$ cat src/rtl/mem_arb_pkg.sv
// Shared types and constants for the two-requester memory arbiter.
// Used by mem_arb_pick and mem_arbiter.
package mem_arb_pkg;

    typedef enum logic [1:0] {
        IDLE  = 2'd0,
        ISSUE = 2'd1,
        WAIT  = 2'd2,
        DONE  = 2'd3
    } arb_state_e;

    typedef logic [0:0] req_id_t;

    localparam int LAT_W = 4;

endpackage : mem_arb_pkg

$ cat src/rtl/mem_arb_pick.sv
// Winner select between two requesters.
// MEM_ARB_ROUND_ROBIN_EN: ties go to the requester that did not win last; otherwise m0 always wins ties.
module mem_arb_pick
    import mem_arb_pkg::*;
(
    input  logic [1:0] req_i,
    input  req_id_t    last_i,
    output logic       valid_o,
    output req_id_t    win_o
);

`ifndef MEM_ARB_ROUND_ROBIN_EN
    logic unused_last_s;
    assign unused_last_s = last_i[0];
`endif

    // Winner decode from the request pair
    always_comb begin
        valid_o = |req_i;
        win_o   = 1'b0;
        case (req_i)
            2'b01:   win_o = 1'b0;
            2'b10:   win_o = 1'b1;
`ifdef MEM_ARB_ROUND_ROBIN_EN
            2'b11:   win_o = ~last_i;
`else
            2'b11:   win_o = 1'b0;
`endif
            default: win_o = 1'b0;
        endcase
    end

endmodule : mem_arb_pick

$ cat src/rtl/mem_arbiter.sv
// Single-port memory arbiter: one access at a time, fixed read latency, req/gnt/rvalid handshake.
// MEM_ARB_ROUND_ROBIN_EN adds a last-winner pointer so ties alternate between requesters.
module mem_arbiter
    import mem_arb_pkg::*;
#(
    parameter int AW      = 10,
    parameter int LATENCY = 1
) (
    input  logic          clk,
    input  logic          rst,
    input  logic          m0_req,
    input  logic          m0_we,
    input  logic [AW-1:0] m0_addr,
    input  logic [31:0]   m0_wdata,
    output logic          m0_gnt,
    output logic          m0_rvalid,
    output logic [31:0]   m0_rdata,
    input  logic          m1_req,
    input  logic          m1_we,
    input  logic [AW-1:0] m1_addr,
    input  logic [31:0]   m1_wdata,
    output logic          m1_gnt,
    output logic          m1_rvalid,
    output logic [31:0]   m1_rdata,
    output logic          mem_en,
    output logic          mem_we,
    output logic [AW-1:0] mem_addr,
    output logic [31:0]   mem_wdata,
    input  logic [31:0]   mem_rdata
);

    arb_state_e       state_q, state_d;
    req_id_t          id_q, id_d;
    logic             we_q, we_d;
    logic [AW-1:0]    addr_q, addr_d;
    logic [31:0]      wdata_q, wdata_d;
    logic [LAT_W-1:0] cnt_q, cnt_d;
    logic [31:0]      rdata0_q, rdata0_d;
    logic [31:0]      rdata1_q, rdata1_d;
    logic             gnt0_q, gnt0_d;
    logic             gnt1_q, gnt1_d;
    logic             rvalid0_q, rvalid0_d;
    logic             rvalid1_q, rvalid1_d;
    logic             en_q, en_d;
    logic             mem_we_q, mem_we_d;

    req_id_t          last_s;
    logic             pick_valid_s;
    req_id_t          pick_win_s;

`ifdef MEM_ARB_ROUND_ROBIN_EN
    req_id_t last_q;

    // Last-winner pointer; resets to 1 so m0 takes the first tie
    always_ff @(posedge clk or posedge rst) begin
        if (rst) begin
            last_q <= 1'b1;
        end else if (state_q == ISSUE) begin
            last_q <= id_q;
        end else begin
            last_q <= last_q;
        end
    end

    assign last_s = last_q;
`else
    assign last_s = 1'b1;
`endif

    mem_arb_pick u_pick (
        .req_i   ({m1_req, m0_req}),
        .last_i  (last_s),
        .valid_o (pick_valid_s),
        .win_o   (pick_win_s)
    );

    // Access sequencer: latch winner, strobe memory, count latency, complete
    always_comb begin
        state_d  = state_q;
        id_d     = id_q;
        we_d     = we_q;
        addr_d   = addr_q;
        wdata_d  = wdata_q;
        cnt_d    = cnt_q;
        rdata0_d = rdata0_q;
        rdata1_d = rdata1_q;
        case (state_q)
            IDLE: begin
                if (pick_valid_s) begin
                    id_d    = pick_win_s;
                    we_d    = (pick_win_s == 1'b1) ? m1_we    : m0_we;
                    addr_d  = (pick_win_s == 1'b1) ? m1_addr  : m0_addr;
                    wdata_d = (pick_win_s == 1'b1) ? m1_wdata : m0_wdata;
                    state_d = ISSUE;
                end else begin
                    state_d = IDLE;
                end
            end
            ISSUE: begin
                cnt_d   = LAT_W'(LATENCY - 1);
                state_d = WAIT;
            end
            WAIT: begin
                if (cnt_q == LAT_W'(0)) begin
                    if (!we_q) begin
                        if (id_q == 1'b1) begin
                            rdata1_d = mem_rdata;
                        end else begin
                            rdata0_d = mem_rdata;
                        end
                    end else begin
                        rdata0_d = rdata0_q;
                    end
                    state_d = DONE;
                end else begin
                    cnt_d = cnt_q - LAT_W'(1);
                end
            end
            DONE: begin
                state_d = IDLE;
            end
            default: begin
                state_d = IDLE;
            end
        endcase

        // Strobes are decoded from the next state so they appear registered in that state
        en_d      = (state_d == ISSUE);
        mem_we_d  = en_d && we_d;
        gnt0_d    = en_d && (id_d == 1'b0);
        gnt1_d    = en_d && (id_d == 1'b1);
        rvalid0_d = (state_d == DONE) && (id_d == 1'b0);
        rvalid1_d = (state_d == DONE) && (id_d == 1'b1);
    end

    // State and output registers
    always_ff @(posedge clk or posedge rst) begin
        if (rst) begin
            state_q   <= IDLE;
            id_q      <= 1'b0;
            we_q      <= 1'b0;
            addr_q    <= '0;
            wdata_q   <= 32'd0;
            cnt_q     <= LAT_W'(0);
            rdata0_q  <= 32'd0;
            rdata1_q  <= 32'd0;
            gnt0_q    <= 1'b0;
            gnt1_q    <= 1'b0;
            rvalid0_q <= 1'b0;
            rvalid1_q <= 1'b0;
            en_q      <= 1'b0;
            mem_we_q  <= 1'b0;
        end else begin
            state_q   <= state_d;
            id_q      <= id_d;
            we_q      <= we_d;
            addr_q    <= addr_d;
            wdata_q   <= wdata_d;
            cnt_q     <= cnt_d;
            rdata0_q  <= rdata0_d;
            rdata1_q  <= rdata1_d;
            gnt0_q    <= gnt0_d;
            gnt1_q    <= gnt1_d;
            rvalid0_q <= rvalid0_d;
            rvalid1_q <= rvalid1_d;
            en_q      <= en_d;
            mem_we_q  <= mem_we_d;
        end
    end

    assign m0_gnt    = gnt0_q;
    assign m1_gnt    = gnt1_q;
    assign m0_rvalid = rvalid0_q;
    assign m1_rvalid = rvalid1_q;
    assign m0_rdata  = rdata0_q;
    assign m1_rdata  = rdata1_q;
    assign mem_en    = en_q;
    assign mem_we    = mem_we_q;
    assign mem_addr  = addr_q;
    assign mem_wdata = wdata_q;

endmodule : mem_arbiter

$ cat config.mk
export PLATFORM = asap7
export DESIGN_NAME = mem_arbiter
export DESIGN_NICKNAME = d
export VERILOG_FILES = /design/src/rtl/mem_arb_pkg.sv /design/src/rtl/mem_arb_pick.sv /design/src/rtl/mem_arbiter.sv
export SDC_FILE = /design/constraint.sdc
export NUM_CORES = 1
export LEC_CHECK = 0
export BUFFER_PORTS_ARGS = -buffer_cell BUFx2_ASAP7_75t_R
export CAP_MARGIN = 20
export CORE_AREA = 3 3 19.2 22.6
export CORNER = TC
export CTS_CLUSTER_DIAMETER = 15
export DETAILED_ROUTE_END_ITERATION = 10
export DIE_AREA = 0 0 22.2 25.6
export SETUP_SLACK_MARGIN = 10.0
export SLEW_MARGIN = 30
export SYNTH_ARGS = -nofsm -noshare
export SYNTH_HDL_FRONTEND = slang
export SYNTH_HIERARCHICAL = 1
export SYNTH_MINIMUM_KEEP_SIZE = 0
export SYNTH_SLANG_ARGS = --single-unit
export TNS_END_PERCENT = 100
$ cat constraint.sdc
# times in ps, capacitances in fF
create_clock -name clk -period 450 [get_ports clk]
set_input_delay 22.5 -clock clk [delete_from_list [all_inputs] [get_ports clk]]
set_output_delay 22.5 -clock clk [all_outputs]
set_load 2 [all_outputs]
==> reports/metrics.yaml, run 1 <==
run_status:
  status: "completed"
sta:
  worst_pin_slew_ps: 219
  period_minus_slack_ps: 363
  final-max-slew-violation-count: 0
  setup-violations-final: 0
  final_hold_viol_count: 0
  finalCritPeriodShare_pct: 80.6
  rsz0062_at_grt: "false"
  fin_tns_setup_ps: 0
  finalWorstSetupSlack_ps: 87.4
  skew_ps: 4.61
  maxSlewHeadroom_pct: 31.5
  clock.fmax_mhz: 2760
die:
  die_h_um: 25.6
  initial_core_util_pct: 29.8
  die_w_um: 22.2
  core_area_um2: 310
  io_pins: 234
  row_count: 71
  dieArea_um2: 568
detailed_routing:
  avgViaCountPerCell: 5.96
  vias: 8064
  wl_m3_um: 1220
  drtPass1Iterations: 3
  m4_length_um: 558
  wl_m2_um: 973
  ant_nets: 0
  avgRoutedWirePerCell_um: 2.16
  routed_wl_um: 2920
  drc: 0
  dr.first_iter.drc_count: 181
placement:
  pre_cts_ws_ps: 120
  gp_congestion: 0.523
  post-dp-hpwl_um: 2120
  io_buffers: 233
power:
  leakagePower_nw: 99.3
  max-vdd-ir-drop_mv: 5.14
  power_density_nw_per_um2: 13600
  finalPower_w: 0.00184
critical_path:
  cp.required_ps: 513
  worstPathMaxFanout: 47
  arrival_ps: 426
  cp-start-kind: "flip-flop"
  critPathKind: "reg -> reg"
  crit_path_end_kind: "flip-flop"
final_layout:
  diodes: 0
  area_delta_synth_final_pct: 46.8
  nNetsFinal: 1324
  fill_cells: 1614
  drive_gt1_share_pct: 44.8
synth:
  synth_common_cells: "INVx1 (194), DFFASRHQNx1 (120), AOI21x1 (106), AND5x1 (64), NAND2x1 (46)"
  synth_seq_cells: 120
  syn_area_per_cell_um2: 0.138
  seq_area_frac_synth_pct: 49.3
  synth.most_common_cell: "INVx1"
  synth_largest_area_cell: "DFFASRHQNx1"
  synth_area_leaders: "DFFASRHQNx1 (49%), AOI21x1 (13%), INVx1 (9.2%), AND5x1 (8.1%), OA211x2 (5.4%)"
  synth_cell_types: 29
  synth_area_um2: 92.2
  ys.flop_type: "DFFASRHQNx1"
  async_flop_share_pct: 100
  ys.warnings.count: 33
  synth.top_cell.area_share_pct: 49.3
  syn_inst: 667
clock_tree:
  cts_buffers: 17
  htree_levels: 4
  insertion_delay_ps: 83
  cts-root-buf: "BUFx4"
  cts_tree: "built"
  clockBufferDepth: 2
  cts.clk_slew.worst_paths_ps: 15
  post-cts-setup-buffers: 0
  cts_sinks: 120
grt:
  grt_pass1_vias: 7767
  grt_max_degree: 67
  grtUsageTotal_pct: 6.14
  gr-total-overflow: 0
  grt_first_pass_wirelength_um: 4340
worst_hold_path:
  hp-class: "in -> reg"
job:
  drv_cap: 0
power breakdown:
part / switching (W) / total, W / internal (W)
clock: 0.000131 / 0.000338 / 0.000207
sequential: 0.000123 / 0.000664 / 0.000540
combinational: 0.000446 / 0.000835 / 0.000389
total: 0.000700 / 0.00184 / 0.00114
cells in the final DEF, fill, tap and decap left out:
cell type / netlist / layout
AOI21x1: 106 / 106
OR4x1: 1 / 1
BUFx2: 35 / 440
AND4x1: 5 / 5
NAND3x2: 2 / 2
INVx2: 3 / 3
BUFx3: 9 / 7
AND5x1: 64 / 64
INVx5: 0 / 1
XOR2x2: 1 / 1
OA211x2: 43 / 43
BUFx8: 0 / 5
OR3x1: 2 / 2
AOI211x1: 1 / 1
BUFx16f: 0 / 2
OAI21x1: 1 / 1
AND2x4: 1 / 1
INVx1: 194 / 193
BUFx10: 0 / 18
BUFx4: 0 / 1
OR5x1: 2 / 2
OA21x2: 1 / 1
AO21x1: 4 / 4
INVx4: 0 / 1
DFFASRHQNx1: 120 / 120
INVx8: 2 / 2
AO22x1: 1 / 1
TIEHIx1: 1 / 120
AND3x1: 3 / 3
BUFx6f: 9 / 3
INVx3: 0 / 5
AND2x2: 6 / 6
OR2x6: 1 / 1
NAND2x1: 46 / 46
critical path, stage by stage (launching register included):
cell         delay, ps
DFFASRHQNx1        104
NAND3x2             42
INVx2               53
OA211x2             71
BUFx2               22
AOI21x1             11
BUFx2               24
logic make-up (layout without fill, tap and decap cells):
kind of cell / after synthesis / after routing / synth area share (%)
and+or+nand+nor: 133 / 133 / 15.4
buffers and inverters: 255 / 681 / 15.3
xor gates and xnor gates: 1 / 1 / 0.174
other: 1 / 120 / 0.0474
AOI/OAI and AO/OA: 157 / 157 / 19.8
DFF: 120 / 120 / 49.3
sequential cells by signal (all words and copies together) (netlist names):
name / cells
mem_addr: 10
m0_gnt: 1
m0_rvalid: 1
mem_wdata: 32
m1_gnt: 1
id_q: 1
m1_rdata: 32
mem_we: 1
mem_en: 1
cnt_q: 4
m0_rdata: 32
m1_rvalid: 1
state_q: 2
we_q: 1
repair_timing:
action	4_1_cts	5_1_grt
hold endpoints to repair	170	6
hold buffers	205	2
gates resized for setup	0	0
path summary, 6_finish.rpt:
check	start	end	slack, ps	cells past startpoint
min in group asynchronous	rst	mem_wdata[26]	8	6
worst min-delay path	mem_rdata[9]	m1_rdata[9]	8	5
worst min register to register	m0_rdata[4]	m0_rdata[4]	58	1
worst max register to register	state_q[0]	mem_wdata[0]	87	6
max in group asynchronous	rst	m0_rdata[20]	316	8
worst max-delay path	state_q[0]	mem_wdata[0]	87	6
per-layer routing:
layer  GRT usage (%)  part of all wire [%]  vias to the layer above
M4              5.64                    19                       99
M6                 0                     0                        0
M7                 0                     0                        -
M2              11.5                    33                     4320
M3              10.9                    42                      525
M5              2.46                   5.9                        0
M1                 -                     -                     3120
per-stage QoR:
| step | cell area (um2) | utilization, % | std cells | hold WS [ps] |
|---|---|---|---|---|
| 5_1_grt | 135 | 43.7 | 1354 | 3.70 |
| 4_1_cts | 135 | 43.5 | 1350 | 5.05 |
| 3_5_place_dp | 115 | 37.1 | 1116 | 57.8 |
| 3_3_place_gp | 115 | 37.1 | 1116 | 57.6 |
| 6_report | 135 | 43.7 | 1354 | 8.09 |
| 2_1_floorplan | 97.5 | - | 786 | 47.2 |
cell type report:
type | count | area, um2 | share of cell area, %
tap | 142 | 4.14 | 3.06
tie | 120 | 5.25 | 3.88
clock buffer | 23 | 4.45 | 3.28
multi-input combinational | 291 | 32.6 | 24.1
timing repair buffer | 453 | 34.0 | 25.1
inverter | 199 | 8.98 | 6.63
sequential | 120 | 45.5 | 33.6
clock inverter | 6 | 0.481 | 0.355
Note: power is estimated with default switching activity, not from simulation.
==> inputs of run 2 (changes only) <==
Settings changed: ABC_AREA set to 1, CORE_AREA 3 3 19.2 22.6 to 3 3 19.9 23.4, DIE_AREA 0 0 22.2 25.6 to 0 0 22.9 26.4.
Clock period 450 ps to 349 ps, I/O delays scaled along.
==> run 2 against run 1 <==
  * Hold slack worse by 3.4 ps
  * Count of clock-buffer cells in the layout is 2 higher
  * Utilization is 1.1 points higher
  * Die area is 6.4% higher
  * Final area is 12% higher
  * Combinational power is 81% higher
  * Largest power group unchanged
  * Via count is 2.6% higher
  * Sequential share of layout area is 3.5 points lower
==> reports/metrics.yaml, run 2 <==
synth:
  synth_cell_types: 24
  synthAdderAreaFrac_pct: 0
  synth_area_leaders: "DFFASRHQNx1 (45%), NAND3x1 (11%), OAI21x1 (7.8%), AO21x1 (7.4%), INVx1 (5.3%)"
  synth_common_cells: "INVx1 (123), DFFASRHQNx1 (120), AO21x1 (85), OAI21x1 (67), NAND3x1 (66)"
  syn_inst: 693
  synth_seq_cells: 120
  synth.top_cell.area_share_pct: 45.2
  ys.warnings.count: 33
  synth_largest_area_cell: "DFFASRHQNx1"
  synth_area_um2: 101
  synth.most_common_cell: "INVx1"
  ys.flop_type: "DFFASRHQNx1"
  synthSimpleGateAreaFrac_pct: 27.7
  syn_area_per_cell_um2: 0.145
  async_flop_share_pct: 100
  synthXorXnorAreaFrac_pct: 0.319
  synth-compound-area-share_pct: 15.7
  synth_comb_area_leader: "simple AND/OR/NAND/NOR gates"
  seq_area_frac_synth_pct: 45.2
critical_path:
  crit_path_end_kind: "flip-flop"
  worstPathMaxFanout: 35
  arrival_ps: 364
  r2r_start: "cnt_q[0]"
  critPathKind: "reg -> reg"
  cp.required_ps: 414
  startpoint: "cnt_q[0]"
  cp-start-kind: "flip-flop"
clock_tree:
  post-cts-setup-buffers: 0
  htree_levels: 4
  cts.clk_slew.worst_paths_ps: 14
  cts-root-buf: "BUFx4"
  cts_resized: 0
  clockBufferDepth: 2
  insertion_delay_ps: 84
  cts_hold_buf: 240
  cts_tree: "built"
  cts_buffers: 17
  cts_sinks: 120
detailed_routing:
  drc: 0
  dr.first_iter.drc_count: 121
  avgViaCountPerCell: 5.53
  routed_wl_um: 2930
  avgRoutedWirePerCell_um: 1.96
  drtPass1Iterations: 4
  ant_nets: 0
  vias: 8272
sta:
  fin_tns_setup_ps: 0
  final_hold_viol_count: 0
  finalWorstSetupSlack_ps: 49.7
  worst_pin_slew_ps: 191
  period_minus_slack_ps: 299
  finalCritPeriodShare_pct: 85.7
  rsz0062_at_grt: "false"
  skew_ps: 5.07
  clock.fmax_mhz: 3340
  setup-violations-final: 0
  maxSlewHeadroom_pct: 40.5
  final-max-slew-violation-count: 0
final_layout:
  final_area_um2: 151
  fin_util_pct: 44.9
  mostFrequentLayoutCell: "BUFx2"
  diodes: 0
  drive_gt1_share_pct: 49.9
  nNetsFinal: 1458
  layout_common_cells: "BUFx2 (540), INVx1 (122), DFFASRHQNx1 (120), TIEHIx1 (120), AO21x1 (85)"
  area_delta_synth_final_pct: 50.2
die:
  row_count: 74
  initial_core_util_pct: 29.9
  dieArea_um2: 605
  core_area_um2: 337
  die_h_um: 26.4
  io_pins: 234
  die_w_um: 22.9
power:
  leakagePower_nw: 106
  finalPower_w: 0.00273
  power_density_nw_per_um2: 18100
  max-vdd-ir-drop_mv: 6.06
placement:
  gp_congestion: 0.535
  io_buffers: 233
  placed_area_um2: 124
  post-dp-hpwl_um: 2110
  pre_cts_ws_ps: 53.9
grt:
  grtUsageTotal_pct: 5.79
  grt_first_pass_wirelength_um: 4360
  grt_max_degree: 87
  gr-total-overflow: 0
  grt_pass1_vias: 7730
worst_hold_path:
  hp-start: "m1_req"
  hp-class: "in -> reg"
job:
  drv_cap: 0
run_status:
  status: "completed"
-- run 2: cell count changes in the layout (fill, tap and decap cells not counted), sizes merged, moves of 5 or more --
cell   previous run  this run
BUF             476       576
AND2              7        45
OA211            43         0
NAND3             2        66
NOR2              0        52
AO21              4        85
AND5             64         0
OAI21             1        67
INV             205       135
AND4              5         0
NAND2            46        76
AOI21           106         2
-- run 2: path summary, 6_finish.rpt --
path	slack, ps	end	cells past startpoint
hold / removal	5	state_q[0]	6
min in group asynchronous	17	m0_rdata[22]	6
hold reg to reg	66	m0_rdata[12]	3
max in group asynchronous	233	m0_rdata[11]	7
setup reg to reg	50	m0_rdata[1]	6
setup / recovery	50	m0_rdata[1]	6
-- run 2: kinds of logic (layout without fill, tap and decap cells) --
family	Yosys count	count (layout)
and+or+nand+nor	240	240
buffers and inverters	174	711
AOI/OAI and AO/OA	156	156
DFF	120	120
xor gates and xnor gates	2	2
other	1	120
-- run 2: power by group --
group | total (W) | internal, W | switching, W
registers | 0.000765 | 0.000674 | 0.0000905
clock network | 0.000462 | 0.000283 | 0.000179
logic | 0.00151 | 0.000613 | 0.000894
-- run 2: layer usage --
layer | vias up | part of all wire [%] | GRT usage (%) | routed length, um
M1 | 3305 | - | - | -
M2 | 4395 | 34 | 11.1 | 1010
M4 | 97 | 20 | 5.99 | 575
M6 | 0 | 0 | 0 | 0
M5 | 4 | 4.7 | 2.14 | 137
M7 | - | 0 | 0 | 0
M3 | 471 | 41 | 9.71 | 1210
-- run 2: layout make-up --
cell class                 instances  area (um2)
tap                              148        4.32
multi-input combinational        398        44.0
timing repair buffer             551        41.0
tie                              120        5.25
sequential                       120        45.5
inverter                         128        5.70
clock buffer                      25        4.68
clock inverter                     7       0.656
fill                            1633         186
-- run 2: per-stage QoR --
stage          instances  hold WS [ps]
2_1_floorplan        812          25.5
3_3_place_gp        1160          48.6
3_5_place_dp        1160          49.0
4_1_cts             1432         -31.8
5_1_grt             1497        0.0184
6_report            1497          4.71
-- run 2: critical path, stage by stage (launching register included) --
cell and delay [ps]:
DFFASRHQNx1 86, NAND2x2 33, NOR2x2 18, NAND2x2 38
BUFx10 51, OAI21x1 22, NAND2x2 15
==> inputs of run 3 (changes only) <==
Settings changed: CORE_AREA 3 3 19.9 23.4 to 3 3 18.6 21.9, DIE_AREA 0 0 22.9 26.4 to 0 0 21.6 24.9.
Clock period 349 ps to 270 ps, I/O delays scaled along.
==> run 3 against run 2 <==
  * Sequential share of layout area increased by 0.18 points
  * Clock power increased by 25%
  * Non-clock buffer count decreased by 10
  * Global-route usage increased by 0.61 points
  * Critical path type unchanged
==> reports/metrics.yaml, run 3 (same netlist as run 2, synthesis figures left out) <==
grt:
  grt_max_degree: 64
  grt_pass1_vias: 7652
  grtUsageTotal_pct: 6.40
  grt_first_pass_wirelength_um: 4320
  gr-total-overflow: 0
sta:
  skew_ps: 5.09
  final-max-slew-violation-count: 0
  maxSlewHeadroom_pct: 53.8
  worst_pin_slew_ps: 148
  fin_tns_setup_ps: 0
  finalCritPeriodShare_pct: 96.2
  clock.fmax_mhz: 3850
  rsz0062_at_grt: "true"
  final_hold_viol_count: 0
  timing.hold.ws_ps: 4.25
  period_minus_slack_ps: 260
  setup-violations-final: 0
final_layout:
  nNetsFinal: 1448
  area_delta_synth_final_pct: 49.3
  multiInputGateArea_um2: 44.0
  seq_area_um2: 45.5
  mostFrequentLayoutCell: "BUFx2"
  fill_cells: 1470
  layout_common_cells: "BUFx2 (516), INVx1 (122), DFFASRHQNx1 (120), TIEHIx1 (120), AO21x1 (85)"
  drive_gt1_share_pct: 49.6
  diodes: 0
  stdcell_count: 1476
  final_area_um2: 150
clock_tree:
  cts-root-buf: "BUFx4"
  clockBufferDepth: 2
  htree_levels: 4
  cts_buffers: 17
  insertion_delay_ps: 83
  cts_tree: "built"
  cts_sinks: 120
  cts.clk_slew.worst_paths_ps: 15
placement:
  post-dp-hpwl_um: 2110
  io_buffers: 233
  placed_area_um2: 124
  placedCellCount: 1159
  gp_congestion: 0.532
critical_path:
  worstSetupPathDepth: 5
  cp_top_family: "simple AND/OR/NAND/NOR gates"
  startpoint: "cnt_q[1]"
  cp-start-kind: "flip-flop"
  cp.required_ps: 345
  reg2reg_slack_ps: 10
  path_common_cell: "NAND3x1"
  crit_slowest_cell: "DFFASRHQNx1"
  worstPathMaxFanout: 34
  critPathKind: "reg -> reg"
  crit_end: "m1_rdata[25]"
  slowest_delay_ps: 79
  r2r_start: "cnt_q[1]"
  path_buf_inv: 1
  crit_path_end_kind: "flip-flop"
  r2r_end: "m1_rdata[25]"
  arrival_ps: 335
  path_cells: "NAND3x1 > NOR2x1 > BUFx6f > NAND3x1 > NAND2x2"
  reg2regPathDepth: 5
run_status:
  status: "completed"
detailed_routing:
  wl_m2_um: 961
  ant_nets: 0
  m4_length_um: 599
  avgRoutedWirePerCell_um: 1.95
  wl_m3_um: 1190
  routed_wl_um: 2880
  drc: 0
  avgViaCountPerCell: 5.51
  dr.first_iter.drc_count: 185
  vias: 8137
  drtPass1Iterations: 4
die:
  die_h_um: 24.9
  core_area_um2: 290
  row_count: 69
  die_w_um: 21.6
  io_pins: 234
  dieArea_um2: 538
  initial_core_util_pct: 34.7
power:
  max-vdd-ir-drop_mv: 8.08
  power_density_nw_per_um2: 23500
  leakagePower_nw: 105
job:
  drv_cap: 0
worst_hold_path:
  hp-class: "in -> async"
## run 3: layout make-up
cell class              instances  area share [%]
flip-flops and latches        120            30.3
tie cells                     120            3.50
repair buffers                541            27.0
clock buffers                  22            2.88
clock inverters                 9           0.505
well taps                     138            2.68
multi-input cells             398            29.3
inverters                     128            3.80
## run 3: worst register-to-register path, delay by kind of cell, from the launching register on
family	cells	stage delay, ps
buffers and inverters	1	39
DFF	1	79
and+or+nand+nor	4	134
## run 3: metrics by stage
stage / setup slack [ps] / utilization (%) / power [W]
5_1_grt: 6.52 / 51.8 / 0.00369
2_1_floorplan: 36.0 / - / 0.00241
4_1_cts: 14.9 / 50.6 / 0.00353
3_5_place_dp: 19.3 / 42.8 / 0.00280
6_report: 10.4 / 51.8 / 0.00353
3_3_place_gp: 24.4 / 42.8 / 0.00279
## run 3: timing repair
action / in CTS / in global routing
endpoints found under the hold margin: 232 / 15
endpoints found under the setup margin: 0 / 36
hold buffers: 240 / 43
resized for setup: 0 / 3
setup buffers: 0 / 3
## run 3: routing by layer
metal	vias up	GRT usage, %	part of all wire, %
M1	3284	-	-
M2	4308	12.4	33
M3	465	10.9	41
M4	78	6.51	21
M5	2	2.17	4.5
M6	0	0	0.10
M7	-	0	0
## run 3: worst min path at each step
stage | from | end | depth (start not counted)
2_1_floorplan | mem_rdata[10] | m0_rdata[10] | 2
6_report | rst | m0_rdata[26] | 6
3_5_place_dp | mem_rdata[4] | m0_rdata[4] | 3
5_1_grt | m1_wdata[30] | mem_wdata[30] | 5
4_1_cts | m0_wdata[7] | mem_wdata[7] | 3
3_3_place_gp | mem_rdata[4] | m0_rdata[4] | 3
## run 3: report_power, final
part	leakage (nW)	internal [W]	total (W)	switching (W)
sequential	20.4	0.000872	0.000989	0.000117
clock	7.30	0.000344	0.000576	0.000232
combinational	77.5	0.000808	0.00196	0.00115
